<file path="config.mk">
export PLATFORM = asap7
export DESIGN_NAME = dp_requant_packer
export DESIGN_NICKNAME = d
export VERILOG_FILES = /design/src/rtl/dp_requant_packer_pkg.sv /design/src/rtl/dp_requant_packer_lane.sv /design/src/rtl/dp_requant_packer.sv
export SDC_FILE = /design/constraint.sdc
export NUM_CORES = 1
export LEC_CHECK = 0
export BUFFER_PORTS_ARGS = -buffer_cell BUFx2_ASAP7_75t_R
export CORE_MARGIN = 1
export CORE_UTILIZATION = 45
export CORNER = WC
export DETAILED_ROUTE_END_ITERATION = 10
export PLACE_DENSITY_LB_ADDON = 0.12
export SYNTH_ARGS = -nofsm -noshare
export SYNTH_HDL_FRONTEND = slang
export SYNTH_HIERARCHICAL = 1
export SYNTH_MINIMUM_KEEP_SIZE = 0
export SYNTH_SLANG_ARGS = --single-unit
</file>
<file path="constraint.sdc">
# times in ps, capacitances in fF
create_clock -name clk_i -period 1880 [get_ports clk_i]
set_input_delay 376 -clock clk_i [delete_from_list [all_inputs] [get_ports clk_i]]
set_output_delay 376 -clock clk_i [all_outputs]
set_load 3 [all_outputs]
</file>
<file path="src/rtl/dp_requant_packer_pkg.sv">
// Shared types and constants for the requantize-and-pack output stage of the dot-product engine.
package dp_requant_packer_pkg;

    localparam int unsigned REQ_IN_WORD  = 32;
    localparam int unsigned REQ_OUT_WORD = 8;
    localparam int unsigned REQ_LANES    = 4;
    localparam int unsigned REQ_CNT_W    = 16;

    typedef struct packed {
        logic                 start;
        logic                 clear;
        logic [4:0]           shift;
        logic [REQ_CNT_W-1:0] count;
    } ctrl_requant_t;

    typedef struct packed {
        logic                 done;
        logic [REQ_CNT_W-1:0] elem_cnt;
    } flags_requant_t;

    typedef enum logic [1:0] {
        RQ_IDLE,
        RQ_RUN,
        RQ_DONE
    } rq_state_e;

    // Byte strobe covering lanes 0..last_lane inclusive.
    function automatic logic [REQ_LANES-1:0] lane_strb(input logic [1:0] last_lane);
        lane_strb = '0;
        for (int unsigned i = 0; i < REQ_LANES; i++) begin
            if (i <= 32'(last_lane)) lane_strb[i] = 1'b1;
        end
    endfunction

endpackage

</file>
<file path="src/rtl/dp_requant_packer_lane.sv">
// Combinational requantizer: rounding arithmetic right shift then unsigned saturation to OUT_WORD bits.
module dp_requant_lane #(
    parameter int unsigned IN_WORD  = 32,
    parameter int unsigned OUT_WORD = 8
) (
    input  logic [IN_WORD-1:0]  x_i,
    input  logic [4:0]          shift_i,
    output logic [OUT_WORD-1:0] q_o
);

    localparam logic signed [IN_WORD:0] QMAX = (IN_WORD+1)'((1 << OUT_WORD) - 1);

    logic signed [IN_WORD:0] x_ext;
    logic signed [IN_WORD:0] rnd;
    logic signed [IN_WORD:0] sum;
    logic signed [IN_WORD:0] y;

    // One extra bit so x + rounding bias can never wrap.
    always_comb begin
        x_ext = {x_i[IN_WORD-1], x_i};
        rnd   = '0;
        if (shift_i != '0) rnd = (IN_WORD+1)'(1) << (shift_i - 5'd1);
        sum = x_ext + rnd;
        y   = sum >>> shift_i;
        if (y < 0)         q_o = '0;
        else if (y > QMAX) q_o = '1;
        else               q_o = y[OUT_WORD-1:0];
    end

endmodule

</file>
<file path="src/rtl/dp_requant_packer.sv">
// Requantizes the 32-bit result stream to bytes and packs four per output beat, with strobes on a tile's final partial beat.
module dp_requant_packer
    import dp_requant_packer_pkg::*;
#(
    parameter int unsigned IN_WORD  = REQ_IN_WORD,
    parameter int unsigned OUT_WORD = REQ_OUT_WORD,
    parameter int unsigned LANES    = REQ_LANES,
    parameter int unsigned CNT_W    = REQ_CNT_W
) (
    input  logic                      clk_i,
    input  logic                      rst_ni,
    input  logic                      test_mode_i,
    input  logic                      res_valid_i,
    input  logic [IN_WORD-1:0]        res_data_i,
    output logic                      res_ready_o,
    output logic                      pk_valid_o,
    output logic [LANES*OUT_WORD-1:0] pk_data_o,
    output logic [LANES-1:0]          pk_strb_o,
    input  logic                      pk_ready_i,
    input  ctrl_requant_t             ctrl_i,
    output flags_requant_t            flags_o
);

    localparam int unsigned LANE_W = $clog2(LANES);
    localparam int unsigned PACK_W = LANES * OUT_WORD;

    rq_state_e            state_q, state_d;
    logic [LANE_W-1:0]    lane_q, lane_d;
    logic [CNT_W-1:0]     cnt_q, cnt_d;
    logic [PACK_W-1:0]    pack_q, pack_d;
    logic                 vld_q, vld_d;
    logic [PACK_W-1:0]    data_q, data_d;
    logic [LANES-1:0]     strb_q, strb_d;

    logic [OUT_WORD-1:0]  q;
    logic [PACK_W-1:0]    pack_new;
    logic                 in_hs, out_hs, last, beat_done;
    logic                 unused_test_mode;

    assign unused_test_mode = test_mode_i;

    dp_requant_lane #(
        .IN_WORD  (IN_WORD),
        .OUT_WORD (OUT_WORD)
    ) i_lane (
        .x_i     (res_data_i),
        .shift_i (ctrl_i.shift),
        .q_o     (q)
    );

    always_comb begin
        state_d  = state_q;
        lane_d   = lane_q;
        cnt_d    = cnt_q;
        pack_d   = pack_q;
        vld_d    = vld_q;
        data_d   = data_q;
        strb_d   = strb_q;

        res_ready_o = (state_q == RQ_RUN) & (~vld_q | pk_ready_i);
        in_hs       = res_valid_i & res_ready_o;
        out_hs      = vld_q & pk_ready_i;
        last        = (cnt_q == ctrl_i.count - 1'b1);
        beat_done   = in_hs & ((lane_q == LANE_W'(LANES - 1)) | last);

        pack_new = pack_q;
        pack_new[lane_q*OUT_WORD +: OUT_WORD] = q;

        if (out_hs) vld_d = 1'b0;

        if (in_hs) begin
            pack_d = pack_new;
            lane_d = lane_q + 1'b1;
            cnt_d  = cnt_q + 1'b1;
            if (beat_done) begin
                vld_d  = 1'b1;
                data_d = pack_new;
                strb_d = lane_strb(lane_q);
                lane_d = '0;
                pack_d = '0;
            end
            if (last) state_d = RQ_DONE;
        end

        // clear outranks start, and both discard any input accepted this cycle.
        if (ctrl_i.start) begin
            cnt_d   = '0;
            lane_d  = '0;
            pack_d  = '0;
            vld_d   = 1'b0;
            state_d = (ctrl_i.count == '0) ? RQ_DONE : RQ_RUN;
        end
        if (ctrl_i.clear) begin
            cnt_d   = '0;
            lane_d  = '0;
            pack_d  = '0;
            vld_d   = 1'b0;
            state_d = RQ_IDLE;
        end
    end

    always_ff @(posedge clk_i or negedge rst_ni) begin
        if (!rst_ni) begin
            state_q <= RQ_IDLE;
            lane_q  <= '0;
            cnt_q   <= '0;
            pack_q  <= '0;
            vld_q   <= 1'b0;
            data_q  <= '0;
            strb_q  <= '0;
        end else begin
            state_q <= state_d;
            lane_q  <= lane_d;
            cnt_q   <= cnt_d;
            pack_q  <= pack_d;
            vld_q   <= vld_d;
            data_q  <= data_d;
            strb_q  <= strb_d;
        end
    end

    assign pk_valid_o       = vld_q;
    assign pk_data_o        = data_q;
    assign pk_strb_o        = strb_q;
    assign flags_o.done     = (state_q == RQ_DONE);
    assign flags_o.elem_cnt = cnt_q;

endmodule

</file>
<file path="asap7_excerpts/config.mk">
# From asap7/config.mk (excerpt)
# A value set with ?= is a default, which the design's own settings replace.
export DONT_USE_CELLS          = *x1p*_ASAP7* *xp*_ASAP7*
export DONT_USE_CELLS          += SDF* ICG*
export PLACE_DENSITY ?= 0.60
export MIN_ROUTING_LAYER       ?= M2
export MIN_CLK_ROUTING_LAYER   ?= M4
export MAX_ROUTING_LAYER       ?= M7
</file>
<file path="asap7_excerpts/tech.lef">
# From asap7/lef/asap7_tech_1x_201209.lef (excerpt)
LAYER M1
  TYPE ROUTING ;
  DIRECTION VERTICAL ;
  PITCH 0.036 ;
  WIDTH 0.018 ;
END M1
LAYER M2
  TYPE ROUTING ;
  DIRECTION HORIZONTAL ;
  WIDTH 0.018 ;
  PITCH 0.045 0.036 ;
END M2
LAYER M3
  TYPE ROUTING ;
  DIRECTION VERTICAL ;
  PITCH 0.036 ;
  WIDTH 0.018 ;
END M3
LAYER M4
  TYPE ROUTING ;
  DIRECTION HORIZONTAL ;
  PITCH 0.048 ;
  WIDTH 0.024 ;
END M4
LAYER M5
  TYPE ROUTING ;
  DIRECTION VERTICAL ;
  PITCH 0.048 ;
  WIDTH 0.024 ;
END M5
LAYER M6
  TYPE ROUTING ;
  DIRECTION HORIZONTAL ;
  PITCH 0.064 ;
  WIDTH 0.032 ;
END M6
LAYER M7
  TYPE ROUTING ;
  DIRECTION VERTICAL ;
  PITCH 0.064 ;
  WIDTH 0.032 ;
  TYPE ROUTING ;
  DIRECTION VERTICAL ;
END M7
# From asap7/lef/asap7sc7p5t_28_R_1x_220121a.lef (excerpt)
SITE asap7sc7p5t
  CLASS CORE ;
  SIZE 0.054 BY 0.270 ;
END asap7sc7p5t
</file>
<file path="asap7_excerpts/setRC.tcl">
# From asap7/setRC.tcl (excerpt)
# kohm/um and fF/um, for estimates until the routed wires are extracted.
set_layer_rc -layer M2 -resistance 4.62311E-02 -capacitance 1.84542E-01
set_layer_rc -layer M3 -resistance 3.63251E-02 -capacitance 1.53955E-01
set_layer_rc -layer M4 -resistance 2.03083E-02 -capacitance 1.89434E-01
set_layer_rc -layer M5 -resistance 1.93005E-02 -capacitance 1.71593E-01
set_layer_rc -layer M6 -resistance 1.18619E-02 -capacitance 1.76146E-01
set_layer_rc -layer M7 -resistance 1.25311E-02 -capacitance 1.47030E-01
set_wire_rc -signal -resistance 3.23151E-02 -capacitance 1.73323E-01
set_wire_rc -clock -resistance 5.13971E-02 -capacitance 1.44549E-01
</file>
<file path="asap7_excerpts/cells.lib">
/* Parts of the Liberty data used for synthesis and timing (excerpt, values as in the source). It
   holds, for a selection of cell families, the type with the most total area after synthesis of run
   1. Some cells of the worst setup path after synthesis of run 1 are included. Some of that path's
   arcs have their delay table, in full. Of an arc's conditions, only those that set its delay on
   the path are kept. Further tables are examples, with their first few index points only. All files
   have the units and conditions of the first. Other cells, attributes and tables are omitted. */
/* asap7/lib/NLDM/asap7sc7p5t_AO_RVT_SS_nldm_211120.lib.gz */
library (asap7sc7p5t_AO_RVT_SS_nldm_211120) {
  delay_model : table_lookup;
  capacitive_load_unit (1,ff);
  leakage_power_unit : "1pW";
  time_unit : "1ps";
  voltage_unit : "1V";
  nom_temperature : 100;
  nom_voltage : 0.63;
  operating_conditions (PVT_0P63V_100C) {
    process : 1;
    temperature : 100;
    voltage : 0.63;
  }
  lu_table_template (delay_template_7x7_x1) {
    variable_1 : input_net_transition;
    variable_2 : total_output_net_capacitance;
  }
  cell (AO32x1_ASAP7_75t_R) {
    area : 0.11664;
    pin (Y) {
      direction : output;
      function : "(A1 * A2 * A3) + (B1 * B2)";
      timing () {
        related_pin : "A3";
        timing_sense : positive_unate;
        timing_type : combinational;
        when : "(A1 * A2 * B1 * !B2)";
        cell_fall (delay_template_7x7_x1) {
          index_1 ("5, 10, 20, 40, 80, 160, 320");
          index_2 ("0.72, 1.44, 2.88, 5.76, 11.52, 23.04, 46.08");
          values ( \
            "44.4939, 49.8004, 58.4965, 73.722, 102.257, 158.285, 269.835", \
            "45.9461, 51.251, 59.9809, 75.2034, 103.741, 159.765, 271.318", \
            "48.4796, 53.771, 62.5539, 77.7741, 106.299, 162.331, 273.888", \
            "53.504, 58.8017, 67.57, 82.8114, 111.348, 167.387, 278.94", \
            "62.8079, 68.22, 76.9669, 92.2749, 120.799, 176.807, 288.352", \
            "76.1935, 81.9208, 91.1528, 106.802, 135.668, 191.775, 303.288", \
            "96.0535, 102.379, 112.27, 128.566, 157.689, 214.072, 325.856" \
          );
        }
      }
    }
    pin (A1) {
      direction : input;
      capacitance : 0.466978;
    }
    pin (A2) {
      direction : input;
      capacitance : 0.382854;
    }
    pin (A3) {
      direction : input;
      capacitance : 0.431154;
    }
    pin (B1) {
      direction : input;
      capacitance : 0.415392;
    }
    pin (B2) {
      direction : input;
      capacitance : 0.373094;
    }
  }
}
/* asap7/lib/NLDM/asap7sc7p5t_INVBUF_RVT_SS_nldm_220122.lib.gz */
library (asap7sc7p5t_INVBUF_RVT_SS_nldm_211120) {
  lu_table_template (delay_template_7x7_x1) {
    variable_1 : input_net_transition;
    variable_2 : total_output_net_capacitance;
  }
  cell (BUFx2_ASAP7_75t_R) {
    area : 0.0729;
    leakage_power () {
      value : 1885.9;
    }
    pin (Y) {
      direction : output;
      function : "A";
      timing () {
        related_pin : "A";
        timing_sense : positive_unate;
        timing_type : combinational;
        cell_rise (delay_template_7x7_x1) {
          index_1 ("5, 10, 20, 40, 80, 160, 320");
          index_2 ("1.44, 2.88, 5.76, 11.52, 23.04, 46.08, 92.16");
          values ( \
            "24.4071, 29.7048, 39.3654, 58.0474, 95.0163, 168.819, 316.285", \
            "26.3042, 31.6256, 41.1868, 59.9505, 96.839, 170.67, 318.201", \
            "29.897, 35.1704, 44.8399, 63.53, 100.531, 174.337, 321.807", \
            "36.702, 41.9959, 51.6744, 70.2806, 107.291, 181.112, 328.579", \
            "46.8935, 52.3365, 62.1418, 80.8792, 117.768, 191.583, 339.081", \
            "60.9308, 66.7068, 76.5867, 95.437, 132.318, 205.994, 353.48", \
            "79.8397, 86.3696, 96.8407, 115.442, 152.355, 226.391, 373.977" \
          );
        }
      }
    }
    pin (A) {
      direction : input;
      capacitance : 0.5065;
    }
  }
}
/* asap7/lib/NLDM/asap7sc7p5t_OA_RVT_SS_nldm_211120.lib.gz */
library (asap7sc7p5t_OA_RVT_SS_nldm_211120) {
  cell (OA211x2_ASAP7_75t_R) {
    area : 0.11664;
    leakage_power () {
      value : 2244.72;
    }
    pin (Y) {
      direction : output;
      function : "(A1 * B * C) + (A2 * B * C)";
    }
    pin (A1) {
      direction : input;
      capacitance : 0.452518;
    }
    pin (A2) {
      direction : input;
      capacitance : 0.481403;
    }
    pin (B) {
      direction : input;
      capacitance : 0.364942;
    }
    pin (C) {
      direction : input;
      capacitance : 0.375156;
    }
  }
}
/* asap7/lib/NLDM/asap7sc7p5t_SEQ_RVT_SS_nldm_220123.lib */
library (asap7sc7p5t_SEQ_RVT_SS_nldm_220123) {
  power_lut_template (passive_power_template_7x1) {
    variable_1 : input_transition_time;
  }
  cell (DFFASRHQNx1_ASAP7_75t_R) {
    area : 0.37908;
    leakage_power () {
      value : 4004.39;
    }
    pin (QN) {
      direction : output;
      function : "IQN";
    }
    pin (CLK) {
      direction : input;
      capacitance : 0.433982;
      internal_power () {
        when : "(!D * !RESETN * !SETN * !QN)";
        rise_power (passive_power_template_7x1) {
          index_1 ("5, 10, 20");
          values ( \
            "0.212268, 0.210696, 0.208206" \
          );
        }
      }
    }
    pin (D) {
      direction : input;
      capacitance : 0.527811;
    }
    pin (RESETN) {
      direction : input;
      capacitance : 0.704025;
    }
    pin (SETN) {
      direction : input;
      capacitance : 1.02641;
    }
    ff (IQN,IQNN) {
      clear : "!SETN";
      clocked_on : "CLK";
      next_state : "!D";
      preset : "!RESETN";
    }
  }
}
/* asap7/lib/NLDM/asap7sc7p5t_SIMPLE_RVT_SS_nldm_211120.lib.gz */
library (asap7sc7p5t_SIMPLE_RVT_SS_nldm_211120) {
  lu_table_template (delay_template_7x7_x1) {
    variable_1 : input_net_transition;
    variable_2 : total_output_net_capacitance;
  }
  cell (OR4x1_ASAP7_75t_R) {
    area : 0.10206;
    pin (Y) {
      direction : output;
      function : "(A) + (B) + (C) + (D)";
      timing () {
        related_pin : "D";
        timing_sense : positive_unate;
        timing_type : combinational;
        cell_fall (delay_template_7x7_x1) {
          index_1 ("5, 10, 20, 40, 80, 160, 320");
          index_2 ("0.72, 1.44, 2.88, 5.76, 11.52, 23.04, 46.08");
          values ( \
            "56.8821, 63.1783, 73.3117, 90.016, 119.582, 175.923, 287.422", \
            "57.9101, 64.2198, 74.318, 91.0416, 120.609, 176.954, 288.462", \
            "59.705, 66.0229, 76.118, 92.8381, 122.403, 178.752, 290.258", \
            "62.8918, 69.2171, 79.3043, 96.0238, 125.631, 181.93, 293.455", \
            "68.3739, 74.7798, 84.9038, 101.72, 131.353, 187.615, 299.114", \
            "75.2236, 81.9544, 92.5313, 109.861, 140.027, 196.596, 308.073", \
            "85.4376, 92.6479, 103.887, 121.816, 152.666, 209.758, 321.758" \
          );
        }
      }
    }
    pin (A) {
      direction : input;
      capacitance : 0.553988;
    }
    pin (B) {
      direction : input;
      capacitance : 0.50988;
    }
    pin (C) {
      direction : input;
      capacitance : 0.505853;
    }
    pin (D) {
      direction : input;
      capacitance : 0.524946;
    }
  }
  cell (XNOR2x2_ASAP7_75t_R) {
    area : 0.16038;
    leakage_power () {
      value : 3279.96;
    }
    pin (Y) {
      direction : output;
      function : "(A * B) + (!A * !B)";
    }
    pin (A) {
      direction : input;
      capacitance : 0.902191;
    }
    pin (B) {
      direction : input;
      capacitance : 0.858791;
    }
  }
}
</file>
The excerpt's cells in the synthesized netlist of run 1:

Instances and area
* DFFASRHQNx1: number 89, total area 33.738 µm²
* XNOR2x2: number 63, total area 10.104 µm²
* OA211x2: number 77, total area 8.981 µm²
* BUFx2: number 115, total area 8.384 µm²
* AO32x1: number 58, total area 6.765 µm²
* OR4x1: number 45, total area 4.593 µm²
* other types (45): number 1000, total area 104.903 µm²
* total: number 1447, total area 177.468 µm²

Slew, load and delay along the worst setup path after synthesis of run 1:

OpenSTA, ideal clock, no wires.

* path type: input to register
* input arrival: 376.0 ps

Arc by arc
* BUFx6f: timing arc A to Y, edges rise to rise, slew at the input 0.0 ps, fanout 8, load capacitance 8.47 fF, arc delay 25.5 ps
* BUFx2: timing arc A to Y, edges rise to rise, slew at the input 26.2 ps, fanout 10, load capacitance 5.02 fF, arc delay 44.5 ps
* BUFx2: timing arc A to Y, edges rise to rise, slew at the input 41.3 ps, fanout 10, load capacitance 5.54 fF, arc delay 51.3 ps
* BUFx2: timing arc A to Y, edges rise to rise, slew at the input 45.0 ps, fanout 10, load capacitance 7.86 fF, arc delay 59.8 ps
* BUFx2: timing arc A to Y, edges rise to rise, slew at the input 61.2 ps, fanout 10, load capacitance 6.87 fF, arc delay 60.8 ps
* NAND2x1: timing arc B to Y, edges rise to fall, slew at the input 54.8 ps, fanout 2, load capacitance 1.05 fF, arc delay 22.1 ps
* OR4x1: timing arc D to Y, edges fall to fall, slew at the input 24.8 ps, fanout 1, load capacitance 1.84 fF, arc delay 69.6 ps
* FAx1: timing arc B to CON, edges fall to rise, slew at the input 34.0 ps, fanout 3, load capacitance 1.82 fF, arc delay 54.0 ps
* AO32x1: timing arc B2 to Y, edges rise to rise, slew at the input 84.1 ps, fanout 2, load capacitance 1.61 fF, arc delay 57.8 ps
* NOR3x1: timing arc C to Y, edges rise to fall, slew at the input 34.9 ps, fanout 1, load capacitance 0.55 fF, arc delay 25.8 ps
* OR4x1: timing arc A to Y, edges fall to fall, slew at the input 24.5 ps, fanout 2, load capacitance 1.31 fF, arc delay 58.6 ps
* AO221x1: timing arc B1 to Y, edges fall to fall, slew at the input 28.6 ps, fanout 2, load capacitance 1.87 fF, arc delay 55.3 ps
* AOI21x1: timing arc A1 to Y, edges fall to rise, slew at the input 30.5 ps, fanout 5, load capacitance 3.36 fF, arc delay 37.9 ps
* AO221x1: timing arc B2 to Y, edges rise to rise, slew at the input 60.1 ps, fanout 2, load capacitance 1.76 fF, arc delay 54.4 ps
* XNOR2x2: timing arc B to Y, edges rise to fall, slew at the input 35.7 ps, fanout 3, load capacitance 1.82 fF, arc delay 61.7 ps
* AO22x2: timing arc A2 to Y, edges fall to fall, slew at the input 20.9 ps, fanout 3, load capacitance 2.00 fF, arc delay 45.3 ps
* OR5x1: timing arc E to Y, edges fall to fall, slew at the input 21.1 ps, fanout 1, load capacitance 0.36 fF, arc delay 70.3 ps
* OA211x2: timing arc B to Y, edges fall to fall, slew at the input 22.1 ps, fanout 2, load capacitance 1.30 fF, arc delay 57.7 ps
* OR4x1: timing arc C to Y, edges fall to fall, slew at the input 23.8 ps, fanout 1, load capacitance 0.43 fF, arc delay 56.8 ps
* OR5x1: timing arc C to Y, edges fall to fall, slew at the input 19.4 ps, fanout 1, load capacitance 1.12 fF, arc delay 73.9 ps
* BUFx6f: timing arc A to Y, edges fall to fall, slew at the input 30.6 ps, fanout 8, load capacitance 6.70 fF, arc delay 36.8 ps
* OA221x2: timing arc A2 to Y, edges fall to fall, slew at the input 18.9 ps, fanout 7, load capacitance 4.26 fF, arc delay 68.5 ps
* AO32x1: timing arc A3 to Y, edges fall to fall, slew at the input 35.5 ps, fanout 1, load capacitance 0.43 fF, arc delay 50.2 ps
* AO32x1: timing arc A3 to Y, edges fall to fall, slew at the input 15.8 ps, fanout 1, load capacitance 0.59 fF, arc delay 46.5 ps
* BUFx3: timing arc A to Y, edges fall to fall, slew at the input 17.4 ps, fanout 1, load capacitance 0.52 fF, arc delay 27.0 ps

* arrival time: 1648.0 ps
* data required time: 1869.1 ps
* path slack: 221.0 ps

==> impl_results.md, run 1 <==
- RSZ-0062 raised after global routing: no
- Clock share of power: 0.268
- Worst-path maximum fanout: 27
- Layout Utilization: 0.473
- Global Route Usage Sum: 0.112
- CTS max path bufs: 2
- Synthesized area: 177 um^2
- Overflow after GRT: 0
- Layout overhead on the synthesized area: 4.14%
- First-pass GRT wire length: 6.92 mm
- Worst setup path class: in -> reg
- Residual DRC: 0
- Dpl hpwl: 3.47 mm
- Endpoints failing hold: 0
- Hold path startpoint: pk_strb_o[0]
- Arr. time, crit path: 1651 ps
- Effective utilization at floorplan: 0.454
- Hold Path Sink: pk_strb_o[0]
- Worst setup SP type: primary input
- Final setup fails: 0
- Setup_tns: 0 ps
- Cells after synthesis: between 1,000 and 1,500
- Worst Tran Pin Value: roughly 250 ps
- # H-tree levels: 3
- Switching Fraction: 0.400
- Reg power frac: 0.278
- Cell taking the most area after synthesis: DFFASRHQNx1
- Core ar.: 391 um^2
- Yosys warns: 33
- FF/Latch Area: 33.7 um^2
- Primary FF master, synth: DFFASRHQNx1
- Worst VDD drop: approximately 0.25 mV
- Vias: 14,400
- Register area share after synthesis: 0.190
- Die Y: between 20 and 25 um
- DR iter-0 viols: 333
- Placer congestion estimate: 0.596
- Post-CTS resize count: 0
- Largest net degree at the start of global routing: between 70 and 80
- Std cell rows: between 70 and 80
- Total Routed Length: 4.56 mm
- RR Endpoint: pk_strb_o[0]
- Synth top area share: 0.190
- R2r setup slk: 1116 ps
- Avg Cell Area, Syn: 0.123 um^2
- Placed Cells: 1,666
- Pwr Total: 103 uW
- Crit path cell chain: BUFx4 -> INVx3 -> AND2x2 -> NAND2x1 -> FAx1 -> AND3x1 -> NOR3x1 -> OR4x1 -> AO221x1 -> AOI21x1 -> AO221x1 -> XNOR2x2 -> AO22x2 -> OR5x1 -> OA211x2 -> OR4x1 -> OR5x1 -> OA221x2 -> NAND2x1 -> OA21x2 -> OA211x2 -> AOI21x1
- Worst Setup End Kind: flop
- Worst EP required: 1965 ps
- TritonCTS buffer count: 9
- CTS root buf: BUFx4
- Run status: completed
- Worst Skew: 7.97 ps
- Final ANT Viol Nets: 0
- Layout cell share with drive strength beyond 1: 0.361
- Area of the multi-input gates: 126 um^2
- Router iterations before antenna repair: 4
- Skew-Pair Late Insertion Delay: 96 ps
- Vias in the first global route: roughly 13,000
- Min Tclk post-route: 1566 ps
- Die width: 21.9 um
- # diodes: 0
- Fillers: 2,239
- R2R cell count: 8
- Cells on Worst Hold Path: 1
- Postcts setup bufs: 0
- Hold WS: about 80 ps
- Vias per cell: 8.56
- Ys async rst share: 1.00
- Leakage: 1980 nW
- Number of nets in the layout: 1,592
- Post-DP Area: 183 um^2
- Synth Register Bits: 89
- Maximum clock rate: 639 MHz
- Post-layout instance area: about 180 um^2
- Die area: between 400 and 500 um^2
- Final worst slack: 314 ps
- CP max stage delay: 116 ps
- CTS tree: done
- Final slew viol count: 0
- Top Ports: 115
- Clk sinks: a little under 90
- Max cap viols: 0
- Synth cell types: 51
- Wirelength per Cell: 2.71 um
- Worst hold path class: reg -> reg
- Clock transition at the registers of the reported paths: 38 ps
- CTS Hold Bufs: 0
- Layout Cells excl Fill: 1,682
- PwrDens: 556 nW/um^2
- Combinational fraction of design power: 0.454
- Synth top area cells: DFFASRHQNx1, XNOR2x2, OA211x2
- Worst r2r src: cnt_q[4]
- Fin crit share: 0.833
- Pint: ~60 uW
- Slew headroom: 0.209
- Switching pwr: 41.1 uW
- CP max-delay cell: OR5x1
- Port bufs: approximately 110
- Pre-CTS WS: 216 ps
## sequential cells by signal (all words and copies together), names as in the netlist
name	cells
lane_q	2
state_q	2
pack_q	32
pk_strb_o	4
pk_valid_o	1
cnt_q	16
pk_data_o	32
## kinds of logic (layout without fill, tap and decap cells)
kind of cell / after synthesis / in the layout / synth area share
buffers and inverters: 273 / 274 / 0.101
adders and majority gates: 1 / 1 / 0.00115
other: 1 / 89 / 0.000246
AOI/OAI and AO/OA: 499 / 499 / 0.361
and+or+nand+nor: 508 / 508 / 0.277
DFF: 89 / 89 / 0.190
xor gates and xnor gates: 76 / 76 / 0.0693
## layer usage
metal / track usage / wire [um] / vias up
M7: 0 / 0 / -
M6: 0 / 0 / 0
M5: 0.0205 / 102 / 0
M4: 0.0179 / 342 / 85
M3: 0.244 / 2370 / 735
M2: 0.256 / 1750 / 8181
M1: - / - / 5401
## cell usage in the layout, fill, tap and decap left out, types with 5 or more instances in the layout
master,instances
AOI221x1,5
NAND2x1,74
OAI21x1,31
AO22x1,8
XOR2x2,6
OR3x1,54
NAND3x1,11
AND2x2,83
BUFx4,11
OR2x2,29
AOI22x1,12
OR5x1,16
TIEHIx1,89
OA221x2,8
XNOR2x1,7
AO21x1,83
AO221x1,12
AO211x2,18
AO32x1,58
INVx1,125
AND4x1,38
AND3x1,82
NOR3x1,17
OA211x2,77
XNOR2x2,63
DFFASRHQNx1,89
BUFx2,122
AOI211x1,24
NOR2x1,40
AND5x1,11
OA31x2,18
OA21x2,75
AOI21x1,46
OR4x1,45
AO31x2,12
## power groups by stage
stage          registers (mW)  logic (mW)  clock network, mW
2_1_floorplan          0.0294      0.0398                  0
3_3_place_gp           0.0295      0.0462                  0
3_5_place_dp           0.0295      0.0464                  0
4_1_cts                0.0285      0.0464             0.0281
5_1_grt                0.0285      0.0487             0.0296
6_report               0.0285      0.0467             0.0276
## worst max-delay path: cells and delay by family
family	cells	cell delay, ps
buf+inv	2	122
xor+xnor	1	65
fa+ha+maj	1	53
simple gates	9	551
compound gates	9	471
## area by class of cell
cell class,count,area share
Clock buffer,13,0.00876
Timing Repair Buffer,128,0.0516
Inverter,130,0.0315
Sequential cell,89,0.183
Tie cell,89,0.0211
Clock inverter,3,0.00142
Tap cell,146,0.0230
Multi-Input combinational cell,1084,0.680
## Yosys cell counts (24+ instances only)
cell type	count
AOI21x1	46
AO21x1	83
NAND2x1	74
AND4x1	38
XNOR2x2	63
DFFASRHQNx1	89
AO32x1	58
INVx1	126
AND2x2	83
OA211x2	77
AOI211x1	24
OA21x2	75
NOR2x1	40
OAI21x1	31
OR4x1	45
AND3x1	82
OR3x1	54
BUFx2	115
OR2x2	29
## worst max-delay path by stage
stage	from	endpoint	slack, ps	depth (start not counted)
6_report	ctrl_i[16]	pk_data_o[17]	314	22
5_1_grt	ctrl_i[16]	pk_data_o[14]	283	22
4_1_cts	ctrl_i[16]	pk_data_o[14]	324	22
3_5_place_dp	ctrl_i[16]	pk_data_o[14]	216	22
3_3_place_gp	ctrl_i[16]	pk_data_o[14]	219	22
2_1_floorplan	ctrl_i[16]	pk_data_o[30]	221	25
Note: power is estimated with default switching activity, not from simulation.
==> run 2: changes to the inputs <==
- clock period: 1880 -> 1616 ps (I/O delays scaled with it)
==> run 2 against run 1 <==
Setup slack worse by 160 ps. Hold slack better by 1.1 ps. Global-route usage down 0.089 points. Sequential power up 16%. Register-to-register slack worse by 260 ps. Die area unchanged. Critical endpoint is now pk_data_o[14]. Largest cell class unchanged. Largest power group unchanged.
==> impl_results.md, run 2 (synthesis results as in run 1) <==
- Run status: completed
- Switching pwr: 48.0 uW
- Vias in the first global route: 12,600
- Setup_tns: 0 ps
- Min Tclk post-route: 1463 ps
- Post-CTS resize count: 0
- Worst Skew: ~7.7 ps
- Port bufs: 113
- Crit-path leading delay family: simple AND/OR/NAND/NOR gates
- Die Y: around 22 um
- CP max stage delay: ~120 ps
- CTS max path bufs: 2
- Slew headroom: 0.239
- Pre-CTS WS: 61.1 ps
- Die area: approximately 480 um^2
- Commonest non-fill, non-tap cell in the layout: INVx1
- Worst-path maximum fanout: 26
- Final setup fails: 0
- Worst path bufs/invs: 1
- Fin crit share: 0.905
- FF/Latch Area: approximately 34 um^2
- Worst Tran Pin Value: 243 ps
- Commonest non-fill, non-tap cells in the layout: INVx1, BUFx2, DFFASRHQNx1, TIEHIx1
- Reg power frac: 0.282
- Global Route Usage Sum: 0.111
- # H-tree levels: 3
- Number of nets in the layout: around 1,600
- Std cell rows: 73
- RSZ-0062 raised after global routing: no
- Wirelength per Cell: 2.69 um
- Final worst slack: 153 ps
- Layout Utilization: 0.474
- Effective utilization at floorplan: 0.454
- Leakage: 1980 nW
- Postcts setup bufs: 0
- Final slew viol count: 0
- CTS Hold Bufs: 0
- Placer congestion estimate: 0.584
- Max cap viols: 0
- Arr. time, crit path: 1550 ps
- Maximum clock rate: 684 MHz
- Clock transition at the registers of the reported paths: 41 ps
- Clock share of power: 0.255
- Final ANT Viol Nets: 0
- Combinational fraction of design power: 0.463
- Switching Fraction: 0.409
- Worst hold path class: reg -> reg
- Largest net degree at the start of global routing: a little over 60
- CP max-delay cell: OR5x1
- # diodes: 0
- Fillers: ~2,200
- DR iter-0 viols: roughly 300
- Endpoints failing hold: 0
- CTS tree: done
- Worst setup path class: in -> reg
- Dpl hpwl: ~3.5 mm
- PwrDens: 634 nW/um^2
- First-pass GRT wire length: roughly 6.9 mm
- Layout overhead on the synthesized area: 4.36%
- Most frequent cell on the critical path: OR4x1
- TritonCTS buffer count: 9
- Hold WS: 81.5 ps
- Top Ports: 115
- Layout cell share with drive strength beyond 1: 0.363
- Residual DRC: 0
- Total Routed Length: roughly 4.5 mm
- Pwr Total: 117 uW
- Area of the multi-input gates: 126 um^2
- Worst VDD drop: 0.312 mV
- Router iterations before antenna repair: 4
- CTS root buf: BUFx4
- Skew-Pair Late Insertion Delay: slightly below 100 ps
- Worst setup SP type: primary input
- Overflow after GRT: 0
- Pint: 67.4 uW
- Clk sinks: around 90
- Vias per cell: about 8.6
- Core ar.: between 300 and 400 um^2
- Worst EP required: 1703 ps
- Vias: 14,500
- Crit path cell chain: BUFx4 -> NAND2x1 -> OR4x1 -> FAx1 -> AND3x1 -> NOR3x1 -> OR4x1 -> AO221x1 -> AOI21x1 -> AO221x1 -> XNOR2x2 -> AO22x2 -> OR5x1 -> OA211x2 -> OR4x1 -> OR5x1 -> OA221x2 -> NAND2x1 -> OA21x2 -> OA211x2 -> AOI21x1
- Worst Setup End Kind: flop
- Die width: 21.9 um
## run 2: layer usage
| metal | part of all wire | routed length [um] | track usage |
|---|---|---|---|
| M2 | 0.38 | 1710 | 0.256 |
| M3 | 0.52 | 2360 | 0.242 |
| M4 | 0.089 | 402 | 0.0179 |
| M5 | 0.014 | 64 | 0.0169 |
| M6 | 0 | 0 | 0 |
| M7 | 0 | 0 | 0 |
## run 2: final cells by class
type / count / area share
multi-input combinational: 1084 / 0.679
sequential: 89 / 0.182
timing repair buffer: 135 / 0.0548
inverter: 130 / 0.0314
tap: 146 / 0.0230
tie: 89 / 0.0210
clock buffer: 12 / 0.00740
clock inverter: 3 / 0.00157
## run 2: through the flow
stage | cell area (um^2) | instances
floorplan | 181 | 1535
global placement | 184 | 1673
detailed placement | 184 | 1673
CTS | 185 | 1688
global route | 185 | 1688
finish | 185 | 1688
## run 2: worst paths after layout
check,start,to,slack [ps],cells past startpoint
worst max-delay path,ctrl_i[16],pk_data_o[14],153,21
worst min-delay path,pk_strb_o[0],pk_strb_o[0],82,1
worst max register to register,cnt_q[4],pk_data_o[9],860,8
worst min register to register,pk_strb_o[0],pk_strb_o[0],82,1
max in group asynchronous,rst_ni,pk_data_o[25],1133,2
min in group asynchronous,rst_ni,cnt_q[3],265,1
## run 2: power groups by stage
stage | logic [mW] | registers [mW] | clock network [mW]
2_1_floorplan | 0.0460 | 0.0342 | 0
3_3_place_gp | 0.0537 | 0.0342 | 0
3_5_place_dp | 0.0539 | 0.0342 | 0
4_1_cts | 0.0539 | 0.0331 | 0.0307
5_1_grt | 0.0566 | 0.0331 | 0.0323
6_report | 0.0543 | 0.0332 | 0.0299
==> run 3: changes to the inputs <==
- CORE_ASPECT_RATIO: not set -> 0.5
- GPL_ROUTABILITY_DRIVEN: not set -> 0
- GPL_TIMING_DRIVEN: not set -> 0
==> run 3 against run 2 <==
Register-to-register slack improved by 90 ps. Hold slack got worse by 0.21 ps. Critical path depth increased by 2. Critical endpoint is now pk_data_o[25]. Largest power group unchanged.
==> impl_results.md, run 3 (synthesis results as in run 1) <==
- Final slew viol count: 0
- Post-layout instance area: roughly 200 um^2
- Fillers: between 2,000 and 2,500
- Die Y: around 16 um
- Clock share of power: 0.291
- Top Ports: roughly 120
- Pint: 77.1 uW
- Total Routed Length: 5.07 mm
- Worst hold path class: reg -> reg
- Number of nets in the layout: around 1,700
- Final ANT Viol Nets: 0
- Hold WS: 81.3 ps
- Maximum clock rate: 632 MHz
- Wirelength per Cell: 2.85 um
- Std cell rows: 51
- Pwr Total: 130 uW
- Clk sinks: 89
- Dpl hpwl: between 4 and 5 mm
- Worst Tran Pin Value: 193 ps
- Run status: completed
- Fin crit share: 0.979
- Arr. time, crit path: 1651 ps
- Vias: 15,500
- RSZ-0062 raised after global routing: no
- Commonest non-fill, non-tap cells in the layout: BUFx2, INVx1, DFFASRHQNx1, TIEHIx1
- Combinational fraction of design power: 0.452
- Core ar.: about 390 um^2
- Worst setup path class: in -> reg
- Pre-CTS WS: -145 ps
- TritonCTS buffer count: 9
- Leakage: 2220 nW
- Worst Setup End Kind: flop
- Vias per cell: 8.70
- Skew-Pair Late Insertion Delay: 78 ps
- Vias in the first global route: 13,600
- Worst EP required: 1685 ps
- Reg power frac: 0.257
- Worst Skew: 5.07 ps
- Router iterations before antenna repair: 4
- Residual DRC: 0
- Port bufs: 99
- Final setup fails: 0
- Slew headroom: 0.398
- CTS root buf: BUFx8
- Endpoints failing hold: 0
- M2 wire length: 1.92 mm
- Post-DP Area: 193 um^2
- Worst setup SP type: primary input
- Routed wl M4: 560 um
- PwrDens: 665 nW/um^2
- Max cap viols: 0
- Layout cell share with drive strength beyond 1: 0.404
- Clock transition at the registers of the reported paths: 26 ps
- Effective utilization at floorplan: 0.460
- Worst-path maximum fanout: 19
- Die area: between 400 and 500 um^2
- # H-tree levels: 3
- DR iter-0 viols: between 300 and 400
- Worst VDD drop: 0.375 mV
- Layout overhead on the synthesized area: 9.95%
- Commonest non-fill, non-tap cell in the layout: BUFx2
- # diodes: 0
- Switching Fraction: 0.388
- Min Tclk post-route: 1582 ps
- CTS tree: done
- Global Route Usage Sum: 0.123
- Final worst slack: 33.6 ps
- Largest net degree at the start of global routing: 36
- DR WL M3: 2.44 mm
- CTS Hold Bufs: 0
- CTS max path bufs: 2
- First-pass GRT wire length: between 7 and 8 mm
- Overflow after GRT: 0
- Switching pwr: 50.4 uW
- Die width: 30.1 um
[run 3: path summary, 6_finish.rpt]
check	cells after the start	to	slack, ps	startpoint
max in group asynchronous	2	cnt_q[6]	1239	rst_ni
worst min register to register	1	pk_strb_o[0]	81	pk_strb_o[0]
worst max register to register	10	pk_data_o[6]	950	cnt_q[4]
worst max-delay path	23	pk_data_o[25]	34	ctrl_i[17]
min in group asynchronous	1	pk_data_o[17]	268	rst_ni
worst min-delay path	1	pk_strb_o[0]	81	pk_strb_o[0]
[run 3: per-stage QoR]
stage / cells / utilization / TNS (ps)
after floorplan: 1535 / - / 0
after global placement: 1762 / 0.498 / -6020
after detailed placement: 1764 / 0.500 / -6453
after CTS: 1779 / 0.506 / 0
after global routing: 1777 / 0.506 / 0
final: 1777 / 0.506 / 0
[run 3: per-layer routing]
layer / track usage / up-vias / part of all wire
M2: 0.294 / 8553 / 0.38
M7: 0 / - / 0
M3: 0.249 / 1130 / 0.48
M4: 0.0271 / 144 / 0.11
M1: - / 5625 / -
M5: 0.0259 / 2 / 0.029
M6: 0 / 0 / 0
[run 3: cell type report]
class	count	area, um^2	area share
Tie cell	89	3.89	0.0200
Clock inverter	3	0.277	0.00142
Clock buffer	13	2.10	0.0108
Multi-Input combinational cell	1084	126	0.644
Sequential cell	89	33.7	0.173
Tap cell	128	3.73	0.0191
Buffer	140	12.0	0.0616
Inverter	130	5.79	0.0297
Timing Repair Buffer	101	7.89	0.0404
[run 3: power groups by stage]
stage          Sequential [mW]  Clock, mW  Combinational [mW]
2_1_floorplan           0.0342          0              0.0460
3_3_place_gp            0.0343          0              0.0570
3_5_place_dp            0.0342          0              0.0578
4_1_cts                 0.0334     0.0385              0.0579
5_1_grt                 0.0333     0.0400              0.0606
6_report                0.0333     0.0378              0.0586
[run 3: worst max-delay path, stage by stage]
cell and delay [ps]:
BUFx2 41, INVx2 37, BUFx2 94, NAND2x1 39, OR4x1 75, FAx1 65
AO32x1 63, NOR3x1 29, OR4x1 63, AO221x1 64, AOI21x1 50, AO221x1 60
XNOR2x2 66, AO22x2 48, OR5x1 76, OA211x2 63, OR4x1 59, OR5x1 75
BUFx6f 37, OA221x2 72, AO32x1 59, AO32x1 49, BUFx2 31
[run 3: repair_timing]
item / in CTS / in global routing
pin swaps: 0 / 0
setup buffers: 0 / 0
gates cloned: 0 / 0
gates resized for setup: 2 / 0
endpoints found under the setup margin: 56 / 32
